--- src/rtl/fetch_prefetch_unit.sv ---
// Pipelined instruction fetch front end: credit-limited memory requester feeding
// an in-order prefetch queue, with redirect flush and stale-response dropping.
module fetch_prefetch_unit #(
  parameter int unsigned     XLEN            = 32,
  parameter logic [XLEN-1:0] RESET_PC        = 32'h8000_0000,
  parameter int unsigned     QUEUE_DEPTH     = 4,
  parameter int unsigned     MAX_OUTSTANDING = 2
) (
  input  logic                         clk_i,
  input  logic                         rst_ni,
  input  logic                         enable_i,
  input  logic                         redirect_i,
  input  logic [XLEN-1:0]              redirect_pc_i,
  output logic                         mem_req_o,
  output logic [XLEN-1:0]              mem_addr_o,
  input  logic                         mem_gnt_i,
  input  logic                         mem_rvalid_i,
  input  logic [31:0]                  mem_rdata_i,
  output logic                         instr_valid_o,
  output logic [31:0]                  instr_o,
  output logic [XLEN-1:0]              instr_pc_o,
  input  logic                         instr_ready_i,
  output logic [$clog2(QUEUE_DEPTH):0] queue_count_o,
  output logic                         fetch_idle_o
);

  localparam int unsigned PTR_W = $clog2(QUEUE_DEPTH);
  localparam int unsigned CNT_W = PTR_W + 1;
  localparam int unsigned OUT_W = $clog2(MAX_OUTSTANDING + 1);
  localparam int unsigned SUM_W = 32;

  logic [XLEN-1:0]  fetch_pc_r;
  logic [XLEN-1:0]  resp_pc_r;
  logic [OUT_W-1:0] outstanding_r;
  logic [OUT_W-1:0] drop_r;
  logic [PTR_W-1:0] rd_ptr_r;
  logic [PTR_W-1:0] wr_ptr_r;
  logic [CNT_W-1:0] count_r;
  logic [31:0]      instr_q_r [QUEUE_DEPTH];
  logic [XLEN-1:0]  pc_q_r    [QUEUE_DEPTH];

  logic             credit_ok_s;
  logic             req_s;
  logic             grant_s;
  logic             rsp_s;
  logic             push_s;
  logic             valid_s;
  logic             pop_s;
  logic [OUT_W-1:0] out_nxt_s;
  logic [CNT_W-1:0] count_nxt_s;
  logic [XLEN-1:0]  redirect_addr_s;

  assign redirect_addr_s = {redirect_pc_i[XLEN-1:2], 2'b00};

  // Issue credit, handshakes and next-state counters.
  always_comb begin
    credit_ok_s = (SUM_W'(outstanding_r) < SUM_W'(MAX_OUTSTANDING)) &&
                  ((SUM_W'(outstanding_r) + SUM_W'(count_r)) < SUM_W'(QUEUE_DEPTH));
    req_s       = rst_ni & enable_i & ~redirect_i & credit_ok_s;
    grant_s     = req_s & mem_gnt_i;
    // A response with nothing outstanding is a protocol error and is ignored.
    rsp_s       = mem_rvalid_i & (outstanding_r != {OUT_W{1'b0}});
    push_s      = rsp_s & (drop_r == {OUT_W{1'b0}}) & ~redirect_i;
    valid_s     = (count_r != {CNT_W{1'b0}}) & ~redirect_i;
    pop_s       = valid_s & instr_ready_i;
    out_nxt_s   = outstanding_r + OUT_W'(grant_s) - OUT_W'(rsp_s);
    case ({push_s, pop_s})
      2'b10:   count_nxt_s = count_r + CNT_W'(1'b1);
      2'b01:   count_nxt_s = count_r - CNT_W'(1'b1);
      default: count_nxt_s = count_r;
    endcase
  end

  // PCs, in-flight accounting and queue pointers.
  always_ff @(posedge clk_i or negedge rst_ni) begin
    if (!rst_ni) begin
      fetch_pc_r    <= RESET_PC;
      resp_pc_r     <= RESET_PC;
      outstanding_r <= {OUT_W{1'b0}};
      drop_r        <= {OUT_W{1'b0}};
      rd_ptr_r      <= {PTR_W{1'b0}};
      wr_ptr_r      <= {PTR_W{1'b0}};
      count_r       <= {CNT_W{1'b0}};
    end else if (redirect_i) begin
      // Everything still in flight after this cycle's response belongs to the old stream.
      fetch_pc_r    <= redirect_addr_s;
      resp_pc_r     <= redirect_addr_s;
      outstanding_r <= out_nxt_s;
      drop_r        <= out_nxt_s;
      rd_ptr_r      <= {PTR_W{1'b0}};
      wr_ptr_r      <= {PTR_W{1'b0}};
      count_r       <= {CNT_W{1'b0}};
    end else begin
      outstanding_r <= out_nxt_s;
      count_r       <= count_nxt_s;
      if (grant_s) begin
        fetch_pc_r <= fetch_pc_r + XLEN'(32'd4);
      end
      if (rsp_s && (drop_r != {OUT_W{1'b0}})) begin
        drop_r <= drop_r - OUT_W'(1'b1);
      end
      if (push_s) begin
        resp_pc_r <= resp_pc_r + XLEN'(32'd4);
        wr_ptr_r  <= wr_ptr_r + PTR_W'(1'b1);
      end
      if (pop_s) begin
        rd_ptr_r <= rd_ptr_r + PTR_W'(1'b1);
      end
    end
  end

  // Prefetch queue storage.
  always_ff @(posedge clk_i or negedge rst_ni) begin
    if (!rst_ni) begin
      for (int i = 0; i < QUEUE_DEPTH; i++) begin
        instr_q_r[i] <= 32'h0000_0000;
        pc_q_r[i]    <= {XLEN{1'b0}};
      end
    end else if (push_s) begin
      instr_q_r[wr_ptr_r] <= mem_rdata_i;
      pc_q_r[wr_ptr_r]    <= resp_pc_r;
    end else begin
      instr_q_r[wr_ptr_r] <= instr_q_r[wr_ptr_r];
      pc_q_r[wr_ptr_r]    <= pc_q_r[wr_ptr_r];
    end
  end

  // Output drive; head contents are masked while not valid.
  always_comb begin
    mem_req_o     = req_s;
    mem_addr_o    = fetch_pc_r;
    instr_valid_o = valid_s;
    queue_count_o = count_r;
    fetch_idle_o  = (outstanding_r == {OUT_W{1'b0}}) && (count_r == {CNT_W{1'b0}});
    if (valid_s) begin
      instr_o    = instr_q_r[rd_ptr_r];
      instr_pc_o = pc_q_r[rd_ptr_r];
    end else begin
      instr_o    = 32'h0000_0000;
      instr_pc_o = {XLEN{1'b0}};
    end
  end

endmodule

--- config.mk ---
export PLATFORM = asap7
export DESIGN_NAME = fetch_prefetch_unit
export DESIGN_NICKNAME = d
export VERILOG_FILES = /design/src/rtl/fetch_prefetch_unit.sv
export SDC_FILE = /design/constraint.sdc
export NUM_CORES = 1
export LEC_CHECK = 0
export ABC_CLOCK_PERIOD_IN_PS = 450
export BUFFER_PORTS_ARGS = -buffer_cell BUFx2_ASAP7_75t_R
export CORE_ASPECT_RATIO = 1.5
export CORE_MARGIN = 1
export CORE_UTILIZATION = 39
export CORNER = TC
export CTS_CLUSTER_DIAMETER = 20
export DETAILED_ROUTE_END_ITERATION = 8
export HOLD_SLACK_MARGIN = 10.0
export SKIP_CTS_REPAIR_TIMING = 1
export SYNTH_ARGS = -nofsm -noshare
export SYNTH_HDL_FRONTEND = slang
export SYNTH_SLANG_ARGS = --single-unit
--- constraint.sdc ---
# times in ps, capacitances in fF
create_clock -name clk_i -period 450 [get_ports clk_i]
set_input_delay 22.5 -clock clk_i [delete_from_list [all_inputs] [get_ports clk_i]]
set_output_delay 22.5 -clock clk_i [all_outputs]
set_load 1 [all_outputs]
==> flow_summary.html, run 1 <==
<table>
<tr><th>Metric</th><th>Value</th></tr>
<tr><th colspan="2">Logic synthesis</th></tr>
<tr><td>Top post-synthesis cells by area</td><td>DFFASRHQNx1 42%, OA211x2 10%, AO21x1 9.8%, NAND2x1 7.7%, OA21x2 6.7%</td></tr>
<tr><td>Number of distinct library cell variants in the gate-level netlist after synthesis</td><td>34</td></tr>
<tr><td>Combinational family with the most area after synthesis</td><td>compound AO/OA/AOI/OAI gates</td></tr>
<tr><td>Sequential element share of the synthesized area</td><td>0.417</td></tr>
<tr><td>Synthesized-area fraction occupied by ao, oa, aoi and oai cells</td><td>0.293</td></tr>
<tr><td>Combined area of all synthesized cells</td><td>298 um2</td></tr>
<tr><td>Avg Synthesized Cell Area</td><td>0.131 um2</td></tr>
<tr><td>Simple-Gate Fraction of Synth Area</td><td>0.202</td></tr>
<tr><td>Total of flip-flops plus latches after synthesis</td><td>327</td></tr>
<tr><td>Largest area contributor in the synthesized netlist</td><td>DFFASRHQNx1</td></tr>
<tr><td>Synth top area share</td><td>0.417</td></tr>
<tr><td>Synth warnings</td><td>1</td></tr>
<tr><td>Count of mapped cells out of synthesis</td><td>2276</td></tr>
<tr><td>XOR/XNOR share of the synthesized area</td><td>0.00647</td></tr>
<tr><td>Post-synthesis share of cell area spent on full adders, half adders and majority gates</td><td>0</td></tr>
<tr><th colspan="2">Routing</th></tr>
<tr><td>Initial DRT Pass Iterations</td><td>4</td></tr>
<tr><td>Detailed-routing wirelength on M2</td><td>2830 um</td></tr>
<tr><td>Drc violations</td><td>0</td></tr>
<tr><td>Iter 0 DRT Violations</td><td>511</td></tr>
<tr><td>Final wirelength</td><td>around 7600 um</td></tr>
<tr><td>Routed wire length on M3</td><td>approximately 4000 um</td></tr>
<tr><td>M4 wire length</td><td>approximately 740 um</td></tr>
<tr><td>Routed length per instance</td><td>2.45 um</td></tr>
<tr><td>Via count normalized by instance count</td><td>7.66</td></tr>
<tr><td>Via count of the routed design</td><td>23663</td></tr>
<tr><td>Antenna-violating nets left</td><td>0</td></tr>
<tr><th colspan="2">Timing</th></tr>
<tr><td>Achievable Freq</td><td>2360 MHz</td></tr>
<tr><td>Unrepaired setup endpoints after global routing</td><td>false</td></tr>
<tr><td>Max-slew violation count</td><td>0</td></tr>
<tr><td>Final critical path time including I/O delays and setup</td><td>424 ps</td></tr>
<tr><td>Post-route fraction of the period consumed by the critical path</td><td>0.943</td></tr>
<tr><td>Worst slew margin</td><td>0.0788</td></tr>
<tr><td>Slew at the pin closest to its max-slew limit</td><td>295 ps</td></tr>
<tr><td>Post-Route Setup TNS</td><td>0 ps</td></tr>
<tr><td>Clock Skews</td><td>around 9.8 ps</td></tr>
<tr><td>Final hold violation count</td><td>0</td></tr>
<tr><td>Setup Viol. Count Final</td><td>0</td></tr>
<tr><th colspan="2">Final layout</th></tr>
<tr><td>Filler cell count in the final layout</td><td>3807</td></tr>
<tr><td>Multi-input gate area</td><td>between 100 and 150 um2</td></tr>
<tr><td>Leading cell types in the layout, fill and taps excluded</td><td>370 x BUFx2, 332 x AO21x1, 327 x DFFASRHQNx1, 327 x TIEHIx1, 263 x NAND2x1</td></tr>
<tr><td>Storage cell area</td><td>~120 um2</td></tr>
<tr><td>Finished Core Util</td><td>0.452</td></tr>
<tr><td>Most common cell after layout, fill and taps aside</td><td>BUFx2</td></tr>
<tr><td>Nets</td><td>2903</td></tr>
<tr><td>Area growth syn-to-layout</td><td>15.4%</td></tr>
<tr><td>Proportion of layout cells with a drive suffix above 1</td><td>0.331</td></tr>
<tr><td>Ant diodes</td><td>0</td></tr>
<tr><th colspan="2">Power</th></tr>
<tr><td>Leak Pwr</td><td>249 nW</td></tr>
<tr><td>Peak supply drop</td><td>4.05 mV</td></tr>
<tr><td>Net switching power</td><td>0.00156 W</td></tr>
<tr><td>Total internal power</td><td>0.00266 W</td></tr>
<tr><td>Total power divided by cell area</td><td>~12000 mW/mm2</td></tr>
<tr><td>Sequential Power Share</td><td>0.359</td></tr>
<tr><td>Logic gate share of total power</td><td>0.496</td></tr>
<tr><td>Clock group share of total power</td><td>0.145</td></tr>
<tr><td>Fraction of power spent switching nets</td><td>0.370</td></tr>
<tr><th colspan="2">Clock network</th></tr>
<tr><td>Clock network latency to the later pin of the worst-skew pair</td><td>between 80 and 90 ps</td></tr>
<tr><td>H-Tree Depth</td><td>1</td></tr>
<tr><td>Cell at the root of the clock tree</td><td>BUFx8</td></tr>
<tr><td>Worst-case clock buffer depth</td><td>3</td></tr>
<tr><td>Number of buffers inserted during clock tree synthesis</td><td>19</td></tr>
<tr><td>Post-CTS clock slew at the launch and capture registers of the worst setup and hold paths</td><td>17 ps</td></tr>
<tr><td>CTS tree</td><td>done</td></tr>
<tr><td>TritonCTS sink count</td><td>327</td></tr>
<tr><th colspan="2">Setup path</th></tr>
<tr><td>Register-to-register setup slack</td><td>45 ps</td></tr>
<tr><td>Critical register-to-register path endpoint</td><td>mem_addr_o[30]</td></tr>
<tr><td>Kind of start point of the critical path</td><td>register</td></tr>
<tr><td>Maximum single-stage delay on the critical path</td><td>roughly 74 ps</td></tr>
<tr><td>Sequence of cells on the critical path</td><td>BUFx24, NAND2x1, OA211x2, OA21x2, BUFx2</td></tr>
<tr><td>Worst reg2reg startpoint</td><td>queue_count_o[0]</td></tr>
<tr><td>Critical-path cell with the highest stage delay</td><td>DFFASRHQNx1</td></tr>
<tr><td>CP delay by family, top</td><td>flip-flops</td></tr>
<tr><td>WS Path Type</td><td>register to output port</td></tr>
<tr><td>Critical path buffer and inverter count</td><td>2</td></tr>
<tr><td>Type of destination of the critical path</td><td>output port</td></tr>
<tr><td>Data arrival time at the worst-slack endpoint</td><td>402 ps</td></tr>
<tr><td>Largest fanout on the critical path</td><td>a little under 200</td></tr>
<tr><td>Length in cells of the worst reg-to-reg path</td><td>7</td></tr>
<tr><td>Data required, critical path</td><td>~430 ps</td></tr>
<tr><th colspan="2">Place</th></tr>
<tr><td>RD Place Congestion</td><td>between 0.5 and 0.6</td></tr>
<tr><td>I/O Buffers</td><td>168</td></tr>
<tr><td>DP HPWL</td><td>4380 um</td></tr>
<tr><th colspan="2">Hold path</th></tr>
<tr><td>Worst hold start</td><td>mem_rdata_i[26]</td></tr>
<tr><td>Worst hold path endpoint</td><td>instr_q_r[58]</td></tr>
<tr><td>Type of the worst min-delay path</td><td>primary input to register</td></tr>
<tr><td>Cell depth of the worst hold path</td><td>5</td></tr>
<tr><th colspan="2">Global routing</th></tr>
<tr><td>Largest net degree at the start of global routing</td><td>196</td></tr>
<tr><td>First-pass GRT wire length</td><td>around 11000 um</td></tr>
<tr><td>Number of global-route vias before repair</td><td>around 21000</td></tr>
<tr><td>Grt ovf</td><td>0</td></tr>
<tr><td>Overall global routing resource usage</td><td>0.0987</td></tr>
<tr><th colspan="2">Status</th></tr>
<tr><td>Run status</td><td>completed</td></tr>
<tr><th colspan="2">Die</th></tr>
<tr><td>Die Ht</td><td>35.8 um</td></tr>
<tr><td>Total I/O pin count</td><td>173</td></tr>
<tr><td>Die outline area</td><td>880 um2</td></tr>
<tr><td>Initial Util</td><td>0.392</td></tr>
<tr><td>Area of the core</td><td>760 um2</td></tr>
<tr><td>Number of placement rows</td><td>125</td></tr>
<tr><td>Floorplan die width</td><td>about 25 um</td></tr>
<tr><th colspan="2">Run</th></tr>
<tr><td>Maximum Capacitance Violations</td><td>0</td></tr>
</table>
[routing by layer]
layer | track usage | up-vias | share of wire
M5 | 0.0113 | 0 | 0.012
M2 | 0.234 | 13403 | 0.37
M3 | 0.215 | 1556 | 0.52
M1 | - | 8615 | -
M7 | 0 | - | 0
M4 | 0.0170 | 89 | 0.098
M6 | 0 | 0 | 0
[through the flow]
stage,setup slack [ps],hold slack [ps],instances,power (W),area [um2]
after floorplan,127,-4.17,2603,0.00334,312
after global placement,75.4,32.0,2860,0.00354,322
after detailed placement,75.7,32.1,2860,0.00357,322
after CTS,22.4,-67.8,2889,0.00419,329
after global routing,17.8,11.3,3090,0.00438,344
final,25.6,14.9,3090,0.00422,344
[power groups by stage]
| stage | registers, W | clock network [W] | logic, W |
|---|---|---|---|
| 6_report | 0.00152 | 0.000611 | 0.00209 |
| 5_1_grt | 0.00154 | 0.000643 | 0.00220 |
| 4_1_cts | 0.00152 | 0.000621 | 0.00205 |
| 3_5_place_dp | 0.00153 | 0 | 0.00204 |
| 3_3_place_gp | 0.00153 | 0 | 0.00202 |
| 2_1_floorplan | 0.00150 | 0 | 0.00184 |
[tightest hold or removal path, cell delays in order]
cell    delay [ps]
BUFx2           15
BUFx2           17
BUFx2           17
OA21x2          27
AO21x1          20
[area by class of cell]
class	count	area share
clock buffers	25	0.0191
clock inverters	4	0.00106
inverters	218	0.0280
multi-input cells	1531	0.434
flip-flops and latches	327	0.361
well taps	250	0.0212
tie cells	329	0.0419
repair buffers	406	0.0936
[registers in the layout, indices dropped and copies added (netlist names)]
name           count
resp_pc_r         30
outstanding_r      2
mem_addr_o        30
instr_q_r        128
rd_ptr_r           2
queue_count_o      3
drop_r             2
pc_q_r           128
wr_ptr_r           2
[cell families after synthesis]
| group | count (synthesis) |
|---|---|
| AO/OA/AOI/OAI | 848 |
| XOR/XNOR | 12 |
| buffers and inverters | 416 |
| flip-flops | 327 |
| other | 2 |
| AND/OR/NAND/NOR | 671 |
[how the worst max path moves through the flow]
| stage | startpoint | cells past startpoint | end | slack, ps |
|---|---|---|---|---|
| floorplan | resp_pc_r[2] | 7 | resp_pc_r[19] | 127 |
| global placement | queue_count_o[0] | 6 | mem_addr_o[31] | 75 |
| detailed placement | queue_count_o[0] | 6 | mem_addr_o[30] | 76 |
| CTS | queue_count_o[0] | 5 | instr_pc_o[27] | 22 |
| global route | queue_count_o[0] | 5 | instr_pc_o[16] | 18 |
| finish | rd_ptr_r[0] | 5 | instr_o[19] | 26 |
[synth_stat cells (all sizes together)]
cell type,instances
INV,218
NOR2,213
AOI211,3
AOI21,9
NAND2,263
OAI21,8
AO221,10
OR2,14
TIEHI,1
AO32,27
NOR3,6
AO31,1
DFFASRHQN,327
TIELO,1
OA211,254
OR5,12
OR3,91
AND5,5
OAI22,3
XNOR2,12
AO22,4
BUF,198
OR4,21
AO21,333
AO222,1
AND3,10
OA21,195
AND2,23
AND4,13
Note: power is estimated with default switching activity, not from simulation.
==> run 2: changes to the inputs <==
--- a/config.mk
+++ b/config.mk
@@ -6,15 +6,16 @@
 export NUM_CORES = 1
 export LEC_CHECK = 0
 export ABC_CLOCK_PERIOD_IN_PS = 450
-export BUFFER_PORTS_ARGS = -buffer_cell BUFx2_ASAP7_75t_R
 export CORE_ASPECT_RATIO = 1.5
 export CORE_MARGIN = 1
 export CORE_UTILIZATION = 39
 export CORNER = TC
 export CTS_CLUSTER_DIAMETER = 20
 export DETAILED_ROUTE_END_ITERATION = 8
+export DONT_BUFFER_PORTS = 1
 export HOLD_SLACK_MARGIN = 10.0
 export SKIP_CTS_REPAIR_TIMING = 1
+export SKIP_LAST_GASP = 1
 export SYNTH_ARGS = -nofsm -noshare
 export SYNTH_HDL_FRONTEND = slang
 export SYNTH_SLANG_ARGS = --single-unit
==> run 2 against run 1 <==
Against the previous run:
- the run now ends with slew limit unresolved
- via count decreased by 0.24%
- hold slack got worse by 0.19 ps
- routed wire length increased by 0.98%
- non-clock buffer count decreased by 36
- core utilization decreased by 0.19 points
- flip-flop and latch count unchanged
- critical path depth increased by 8
- clock skew about the same
- die area unchanged
- fmax decreased by 2.2%
- combinational power increased by 6%
- worst setup slack got worse by 9.4 ps
- critical path type is now primary input to register
- largest power group unchanged
==> flow_summary.html, run 2 (synthesis results as in run 1) <==
<table>
<tr><th>Metric</th><th>Value</th></tr>
<tr><th colspan="2">Routing</th></tr>
<tr><td>M4 wire length</td><td>between 800 and 900 um</td></tr>
<tr><td>Iter 0 DRT Violations</td><td>616</td></tr>
<tr><td>Final wirelength</td><td>7630 um</td></tr>
<tr><td>Drc violations</td><td>0</td></tr>
<tr><td>Via count of the routed design</td><td>23606</td></tr>
<tr><td>Detailed-routing wirelength on M2</td><td>roughly 2700 um</td></tr>
<tr><td>Antenna-violating nets left</td><td>0</td></tr>
<tr><td>Routed length per instance</td><td>2.50 um</td></tr>
<tr><td>Initial DRT Pass Iterations</td><td>4</td></tr>
<tr><td>Routed wire length on M3</td><td>3930 um</td></tr>
<tr><td>Via count normalized by instance count</td><td>7.72</td></tr>
<tr><th colspan="2">Timing</th></tr>
<tr><td>Final critical path time including I/O delays and setup</td><td>434 ps</td></tr>
<tr><td>Worst slew margin</td><td>-0.0153</td></tr>
<tr><td>Clock Skews</td><td>approximately 9.8 ps</td></tr>
<tr><td>Post-Route Setup TNS</td><td>0 ps</td></tr>
<tr><td>Setup Viol. Count Final</td><td>0</td></tr>
<tr><td>Minimum setup slack in the final design</td><td>~16 ps</td></tr>
<tr><td>Achievable Freq</td><td>2310 MHz</td></tr>
<tr><td>Unrepaired setup endpoints after global routing</td><td>false</td></tr>
<tr><td>Max-slew violation count</td><td>14</td></tr>
<tr><td>Slew at the pin closest to its max-slew limit</td><td>325 ps</td></tr>
<tr><td>Post-route fraction of the period consumed by the critical path</td><td>0.964</td></tr>
<tr><td>Final hold violation count</td><td>0</td></tr>
<tr><th colspan="2">Place</th></tr>
<tr><td>DP HPWL</td><td>about 4300 um</td></tr>
<tr><td>RD Place Congestion</td><td>0.549</td></tr>
<tr><td>Post-Place Worst Slack</td><td>approximately 59 ps</td></tr>
<tr><td>I/O Buffers</td><td>0</td></tr>
<tr><th colspan="2">Clock network</th></tr>
<tr><td>Clock network latency to the later pin of the worst-skew pair</td><td>92 ps</td></tr>
<tr><td>Post-CTS clock slew at the launch and capture registers of the worst setup and hold paths</td><td>about 19 ps</td></tr>
<tr><td>Worst-case clock buffer depth</td><td>3</td></tr>
<tr><td>H-Tree Depth</td><td>1</td></tr>
<tr><td>Cell at the root of the clock tree</td><td>BUFx8</td></tr>
<tr><td>CTS tree</td><td>done</td></tr>
<tr><td>Number of buffers inserted during clock tree synthesis</td><td>19</td></tr>
<tr><td>TritonCTS sink count</td><td>327</td></tr>
<tr><th colspan="2">Final layout</th></tr>
<tr><td>Filler cell count in the final layout</td><td>3772</td></tr>
<tr><td>Ant diodes</td><td>0</td></tr>
<tr><td>Biggest registers after layout</td><td>instr_q_r (128), pc_q_r (128)</td></tr>
<tr><td>Leading cell types in the layout, fill and taps excluded</td><td>336 x BUFx2, 332 x AO21x1, 327 x DFFASRHQNx1, 327 x TIEHIx1, 263 x NAND2x1</td></tr>
<tr><td>Proportion of layout cells with a drive suffix above 1</td><td>0.324</td></tr>
<tr><td>Area growth syn-to-layout</td><td>15.0%</td></tr>
<tr><td>Nets</td><td>2867</td></tr>
<tr><td>Most common cell after layout, fill and taps aside</td><td>BUFx2</td></tr>
<tr><th colspan="2">Setup path</th></tr>
<tr><td>Type of destination of the critical path</td><td>register</td></tr>
<tr><td>Critical-path cell with the highest stage delay</td><td>AND2x2</td></tr>
<tr><td>WS Path Type</td><td>primary input to register</td></tr>
<tr><td>Kind of start point of the critical path</td><td>primary input</td></tr>
<tr><td>Maximum single-stage delay on the critical path</td><td>72 ps</td></tr>
<tr><td>Data required, critical path</td><td>approximately 520 ps</td></tr>
<tr><td>Sequence of cells on the critical path</td><td>BUFx2, BUFx2, BUFx2, BUFx2, BUFx24, NAND2x1, OR5x1, INVx3, AND2x2, AO32x1, BUFx2, AO21x1, BUFx2</td></tr>
<tr><td>Data arrival time at the worst-slack endpoint</td><td>between 500 and 600 ps</td></tr>
<tr><td>Largest fanout on the critical path</td><td>143</td></tr>
<tr><td>Cell type with the highest occurrence count on the critical path</td><td>BUFx2</td></tr>
<tr><th colspan="2">Die</th></tr>
<tr><td>Total I/O pin count</td><td>173</td></tr>
<tr><td>Initial Util</td><td>0.392</td></tr>
<tr><td>Area of the core</td><td>760 um2</td></tr>
<tr><td>Floorplan die width</td><td>24.6 um</td></tr>
<tr><td>Die Ht</td><td>35.8 um</td></tr>
<tr><td>Die outline area</td><td>880 um2</td></tr>
<tr><td>Number of placement rows</td><td>125</td></tr>
<tr><th colspan="2">Power</th></tr>
<tr><td>Peak supply drop</td><td>4.23 mV</td></tr>
<tr><td>Leak Pwr</td><td>245 nW</td></tr>
<tr><td>Total power divided by cell area</td><td>12800 mW/mm2</td></tr>
<tr><th colspan="2">Global routing</th></tr>
<tr><td>Largest net degree at the start of global routing</td><td>155</td></tr>
<tr><td>Grt ovf</td><td>0</td></tr>
<tr><td>Number of global-route vias before repair</td><td>19686</td></tr>
<tr><td>Overall global routing resource usage</td><td>0.0975</td></tr>
<tr><td>First-pass GRT wire length</td><td>11000 um</td></tr>
<tr><th colspan="2">Status</th></tr>
<tr><td>Run status</td><td>finished with violations</td></tr>
<tr><td>Failing checks</td><td>slew limit</td></tr>
<tr><th colspan="2">Hold path</th></tr>
<tr><td>Type of the worst min-delay path</td><td>primary input to register</td></tr>
<tr><th colspan="2">Run</th></tr>
<tr><td>Maximum Capacitance Violations</td><td>0</td></tr>
</table>
## run 2: cell count changes in the layout (fill, tap and decap cells not counted)
cell / previous run / this run
INVx6: 0 / 1
BUFx24: 1 / 3
INVx4: 1 / 3
BUFx3: 14 / 11
BUFx6f: 17 / 16
BUFx2: 370 / 336
INVx5: 2 / 1
BUFx10: 7 / 9
## run 2: stage by stage
step	cell area (um2)	hold WS [ps]	std cells	total power (W)	util
floorplan	312	-4.17	2603	0.00334	-
global placement	310	3.31	2690	0.00351	0.408
detailed placement	310	3.15	2690	0.00354	0.408
CTS	317	-98.7	2723	0.00418	0.418
global route	342	9.92	3058	0.00453	0.450
finish	342	14.7	3058	0.00437	0.450
## run 2: path summary, 6_finish.rpt
kind                                   start  slack, ps              to  cells past startpoint
min                        redirect_pc_i[18]         15  mem_addr_o[18]                      5
max                                   rst_ni         16  mem_addr_o[19]                     13
min reg2reg                        pc_q_r[0]         54       pc_q_r[0]                      1
min in group asynchronous             rst_ni         19   instr_q_r[17]                      5
max in group asynchronous             rst_ni        278   resp_pc_r[31]                      5
max reg2reg                     resp_pc_r[2]         30   resp_pc_r[22]                      6
## run 2: per-layer routing
metal,share of wire,track usage
M4,0.11,0.0269
M3,0.51,0.211
M6,0,0
M7,0,0
M2,0.36,0.223
M5,0.016,0.0130
## run 2: layout make-up
type	count	area [um2]	share of cell area
Multi-Input combinational cell	1531	149	0.436
Inverter	218	9.62	0.0281
Sequential cell	327	124	0.362
Tie cell	329	14.4	0.0421
Timing Repair Buffer	370	30.2	0.0882
Tap cell	250	7.29	0.0213
Clock buffer	27	6.94	0.0203
Clock inverter	6	0.554	0.00162
## run 2: where the power goes
group          internal (W)  switching (W)
Combinational       0.00121        0.00100
Clock              0.000328       0.000311
Sequential          0.00123       0.000289
## run 2: critical path: cells and delay by family
kind / cells / cell delay (ps)
and+or+nand+nor: 3 / 156
buffers and inverters: 8 / 187
AOI/OAI and AO/OA: 2 / 56
==> run 3: changes to the inputs <==
--- a/config.mk
+++ b/config.mk
@@ -8,7 +8,7 @@
 export ABC_CLOCK_PERIOD_IN_PS = 450
 export CORE_ASPECT_RATIO = 1.5
 export CORE_MARGIN = 1
-export CORE_UTILIZATION = 39
+export CORE_UTILIZATION = 30
 export CORNER = TC
 export CTS_CLUSTER_DIAMETER = 20
 export DETAILED_ROUTE_END_ITERATION = 8
==> run 3 against run 2 <==
Against the previous run:
- the run still ends with slew limit unresolved
- die area rose by 28%
- worst setup slack improved by 20 ps
- via count fell by 0.31%
- flip-flop and latch count did not move
- non-clock buffer count rose by 36
- largest power group unchanged
==> flow_summary.html, run 3 (synthesis results as in run 1) <==
<table>
<tr><th>Metric</th><th>Value</th></tr>
<tr><th colspan="2">Global routing</th></tr>
<tr><td>Number of global-route vias before repair</td><td>19221</td></tr>
<tr><td>Largest net degree at the start of global routing</td><td>227</td></tr>
<tr><td>Overall global routing resource usage</td><td>0.0764</td></tr>
<tr><td>First-pass GRT wire length</td><td>around 11000 um</td></tr>
<tr><td>Grt ovf</td><td>0</td></tr>
<tr><th colspan="2">Timing</th></tr>
<tr><td>Post-Route Setup TNS</td><td>0 ps</td></tr>
<tr><td>Setup Viol. Count Final</td><td>0</td></tr>
<tr><td>Minimum setup slack in the final design</td><td>36.0 ps</td></tr>
<tr><td>Unrepaired setup endpoints after global routing</td><td>false</td></tr>
<tr><td>Slew at the pin closest to its max-slew limit</td><td>407 ps</td></tr>
<tr><td>Worst slew margin</td><td>-0.273</td></tr>
<tr><td>Max-slew violation count</td><td>94</td></tr>
<tr><td>Achievable Freq</td><td>2420 MHz</td></tr>
<tr><td>Final critical path time including I/O delays and setup</td><td>414 ps</td></tr>
<tr><td>Post-route fraction of the period consumed by the critical path</td><td>0.920</td></tr>
<tr><td>Final hold violation count</td><td>0</td></tr>
<tr><td>Clock Skews</td><td>just under 9 ps</td></tr>
<tr><th colspan="2">Clock network</th></tr>
<tr><td>TritonCTS sink count</td><td>between 300 and 400</td></tr>
<tr><td>Worst-case clock buffer depth</td><td>3</td></tr>
<tr><td>Number of buffers inserted during clock tree synthesis</td><td>21</td></tr>
<tr><td>Post-CTS clock slew at the launch and capture registers of the worst setup and hold paths</td><td>16 ps</td></tr>
<tr><td>H-Tree Depth</td><td>1</td></tr>
<tr><td>CTS tree</td><td>done</td></tr>
<tr><td>Cell at the root of the clock tree</td><td>BUFx8</td></tr>
<tr><td>Clock network latency to the later pin of the worst-skew pair</td><td>94 ps</td></tr>
<tr><th colspan="2">Place</th></tr>
<tr><td>DP HPWL</td><td>around 4300 um</td></tr>
<tr><td>I/O Buffers</td><td>0</td></tr>
<tr><td>Post-Place Cell Area</td><td>313 um2</td></tr>
<tr><td>Post-Place Worst Slack</td><td>79.2 ps</td></tr>
<tr><td>RD Place Congestion</td><td>0.549</td></tr>
<tr><th colspan="2">Final layout</th></tr>
<tr><td>Final Instance Area</td><td>about 350 um2</td></tr>
<tr><td>Area growth syn-to-layout</td><td>17.1%</td></tr>
<tr><td>Leading cell types in the layout, fill and taps excluded</td><td>368 x BUFx2, 332 x AO21x1, 327 x DFFASRHQNx1, 327 x TIEHIx1, 263 x NAND2x1</td></tr>
<tr><td>Multi-input gate area</td><td>149 um2</td></tr>
<tr><td>Filler cell count in the final layout</td><td>~4800</td></tr>
<tr><td>Storage cell area</td><td>124 um2</td></tr>
<tr><td>Finished Core Util</td><td>0.354</td></tr>
<tr><td>Biggest registers after layout</td><td>instr_q_r (128), pc_q_r (128)</td></tr>
<tr><td>Nets</td><td>2905</td></tr>
<tr><td>Most common cell after layout, fill and taps aside</td><td>BUFx2</td></tr>
<tr><td>Proportion of layout cells with a drive suffix above 1</td><td>0.333</td></tr>
<tr><td>Ant diodes</td><td>0</td></tr>
<tr><th colspan="2">Routing</th></tr>
<tr><td>M4 wire length</td><td>780 um</td></tr>
<tr><td>Final wirelength</td><td>slightly below 8000 um</td></tr>
<tr><td>Routed length per instance</td><td>2.43 um</td></tr>
<tr><td>Routed wire length on M3</td><td>3870 um</td></tr>
<tr><td>Drc violations</td><td>0</td></tr>
<tr><td>Detailed-routing wirelength on M2</td><td>3020 um</td></tr>
<tr><td>Via count normalized by instance count</td><td>7.34</td></tr>
<tr><td>Via count of the routed design</td><td>23532</td></tr>
<tr><td>Antenna-violating nets left</td><td>0</td></tr>
<tr><td>Iter 0 DRT Violations</td><td>613</td></tr>
<tr><td>Initial DRT Pass Iterations</td><td>4</td></tr>
<tr><th colspan="2">Setup path</th></tr>
<tr><td>Data arrival time at the worst-slack endpoint</td><td>~390 ps</td></tr>
<tr><td>Maximum single-stage delay on the critical path</td><td>100 ps</td></tr>
<tr><td>Largest fanout on the critical path</td><td>57</td></tr>
<tr><td>Type of destination of the critical path</td><td>output port</td></tr>
<tr><td>Critical-path cell with the highest stage delay</td><td>INVx2</td></tr>
<tr><td>Sequence of cells on the critical path</td><td>INVx2, BUFx3, OA211x2, OA21x2</td></tr>
<tr><td>Data required, critical path</td><td>428 ps</td></tr>
<tr><td>Kind of start point of the critical path</td><td>register</td></tr>
<tr><td>Register-to-register setup slack</td><td>44 ps</td></tr>
<tr><td>WS Path Type</td><td>register to output port</td></tr>
<tr><th colspan="2">Power</th></tr>
<tr><td>Fraction of power spent switching nets</td><td>0.366</td></tr>
<tr><td>Leak Pwr</td><td>248 nW</td></tr>
<tr><td>Total power</td><td>0.00441 W</td></tr>
<tr><td>Peak supply drop</td><td>around 5.1 mV</td></tr>
<tr><td>Clock group share of total power</td><td>0.156</td></tr>
<tr><td>Sequential Power Share</td><td>0.344</td></tr>
<tr><td>Net switching power</td><td>0.00162 W</td></tr>
<tr><td>Total internal power</td><td>0.00280 W</td></tr>
<tr><td>Total power divided by cell area</td><td>~13000 mW/mm2</td></tr>
<tr><td>Logic gate share of total power</td><td>0.500</td></tr>
<tr><th colspan="2">Hold path</th></tr>
<tr><td>Type of the worst min-delay path</td><td>primary input to register</td></tr>
<tr><th colspan="2">Die</th></tr>
<tr><td>Die outline area</td><td>0.00112 mm2</td></tr>
<tr><td>Number of placement rows</td><td>142</td></tr>
<tr><td>Initial Util</td><td>0.303</td></tr>
<tr><td>Total I/O pin count</td><td>173</td></tr>
<tr><td>Die Ht</td><td>approximately 40 um</td></tr>
<tr><td>Area of the core</td><td>983 um2</td></tr>
<tr><td>Floorplan die width</td><td>27.7 um</td></tr>
<tr><th colspan="2">Run</th></tr>
<tr><td>Maximum Capacitance Violations</td><td>0</td></tr>
<tr><th colspan="2">Status</th></tr>
<tr><td>Run status</td><td>finished with violations</td></tr>
<tr><td>Failing checks</td><td>slew limit</td></tr>
</table>
-- run 3: changes by cell type in the layout (fill, tap and decap cells not counted), sizes merged --
| cell | delta |
|---|---|
| INV | +3 |
| CKINVDC | +1 |
| BUF | +37 |
-- run 3: routing by layer --
| layer | global-route usage | part of all wire | up-vias |
|---|---|---|---|
| M7 | 0 | 0 | - |
| M4 | 0.0240 | 0.10 | 84 |
| M2 | 0.182 | 0.39 | 13513 |
| M1 | - | - | 8626 |
| M3 | 0.156 | 0.50 | 1309 |
| M5 | 0.0101 | 0.014 | 0 |
| M6 | 0 | 0 | 0 |
-- run 3: area by class of cell --
class | count | area share
clock inverter | 10 | 0.00326
tie | 329 | 0.0413
sequential | 327 | 0.356
clock buffer | 28 | 0.0213
multi-input combinational | 1531 | 0.428
tap | 356 | 0.0298
timing repair buffer | 406 | 0.0926
inverter | 218 | 0.0276
-- run 3: critical path: cells and delay by family (launching register included) --
family | cells | cell delay, ps
buffers and inverters | 2 | 155
AO/OA/AOI/OAI | 2 | 56
flip-flops | 1 | 65
-- run 3: final timing paths --
| kind | cells past startpoint | startpoint | endpoint |
|---|---|---|---|
| hold / removal | 4 | redirect_i | resp_pc_r[14] |
| setup / recovery | 4 | rd_ptr_r[1] | instr_pc_o[24] |
| setup reg to reg | 8 | resp_pc_r[2] | resp_pc_r[16] |
| min in group asynchronous | 6 | rst_ni | pc_q_r[3] |
| hold reg to reg | 1 | pc_q_r[1] | pc_q_r[1] |
| max in group asynchronous | 7 | rst_ni | instr_q_r[122] |
-- run 3: stage by stage --
stage	std cells	hold WS, ps
2_1_floorplan	2603	-4.17
3_3_place_gp	2799	9.38
3_5_place_dp	2799	8.81
4_1_cts	2837	-102
5_1_grt	3205	11.1
6_report	3205	12.4
-- run 3: power groups by stage --
stage               registers, W  clock network (W)  logic [W]
floorplan                0.00150                  0    0.00184
global placement         0.00153                  0    0.00199
detailed placement       0.00153                  0    0.00200
CTS                      0.00152           0.000699    0.00201
global route             0.00154           0.000726    0.00232
finish                   0.00152           0.000690    0.00221
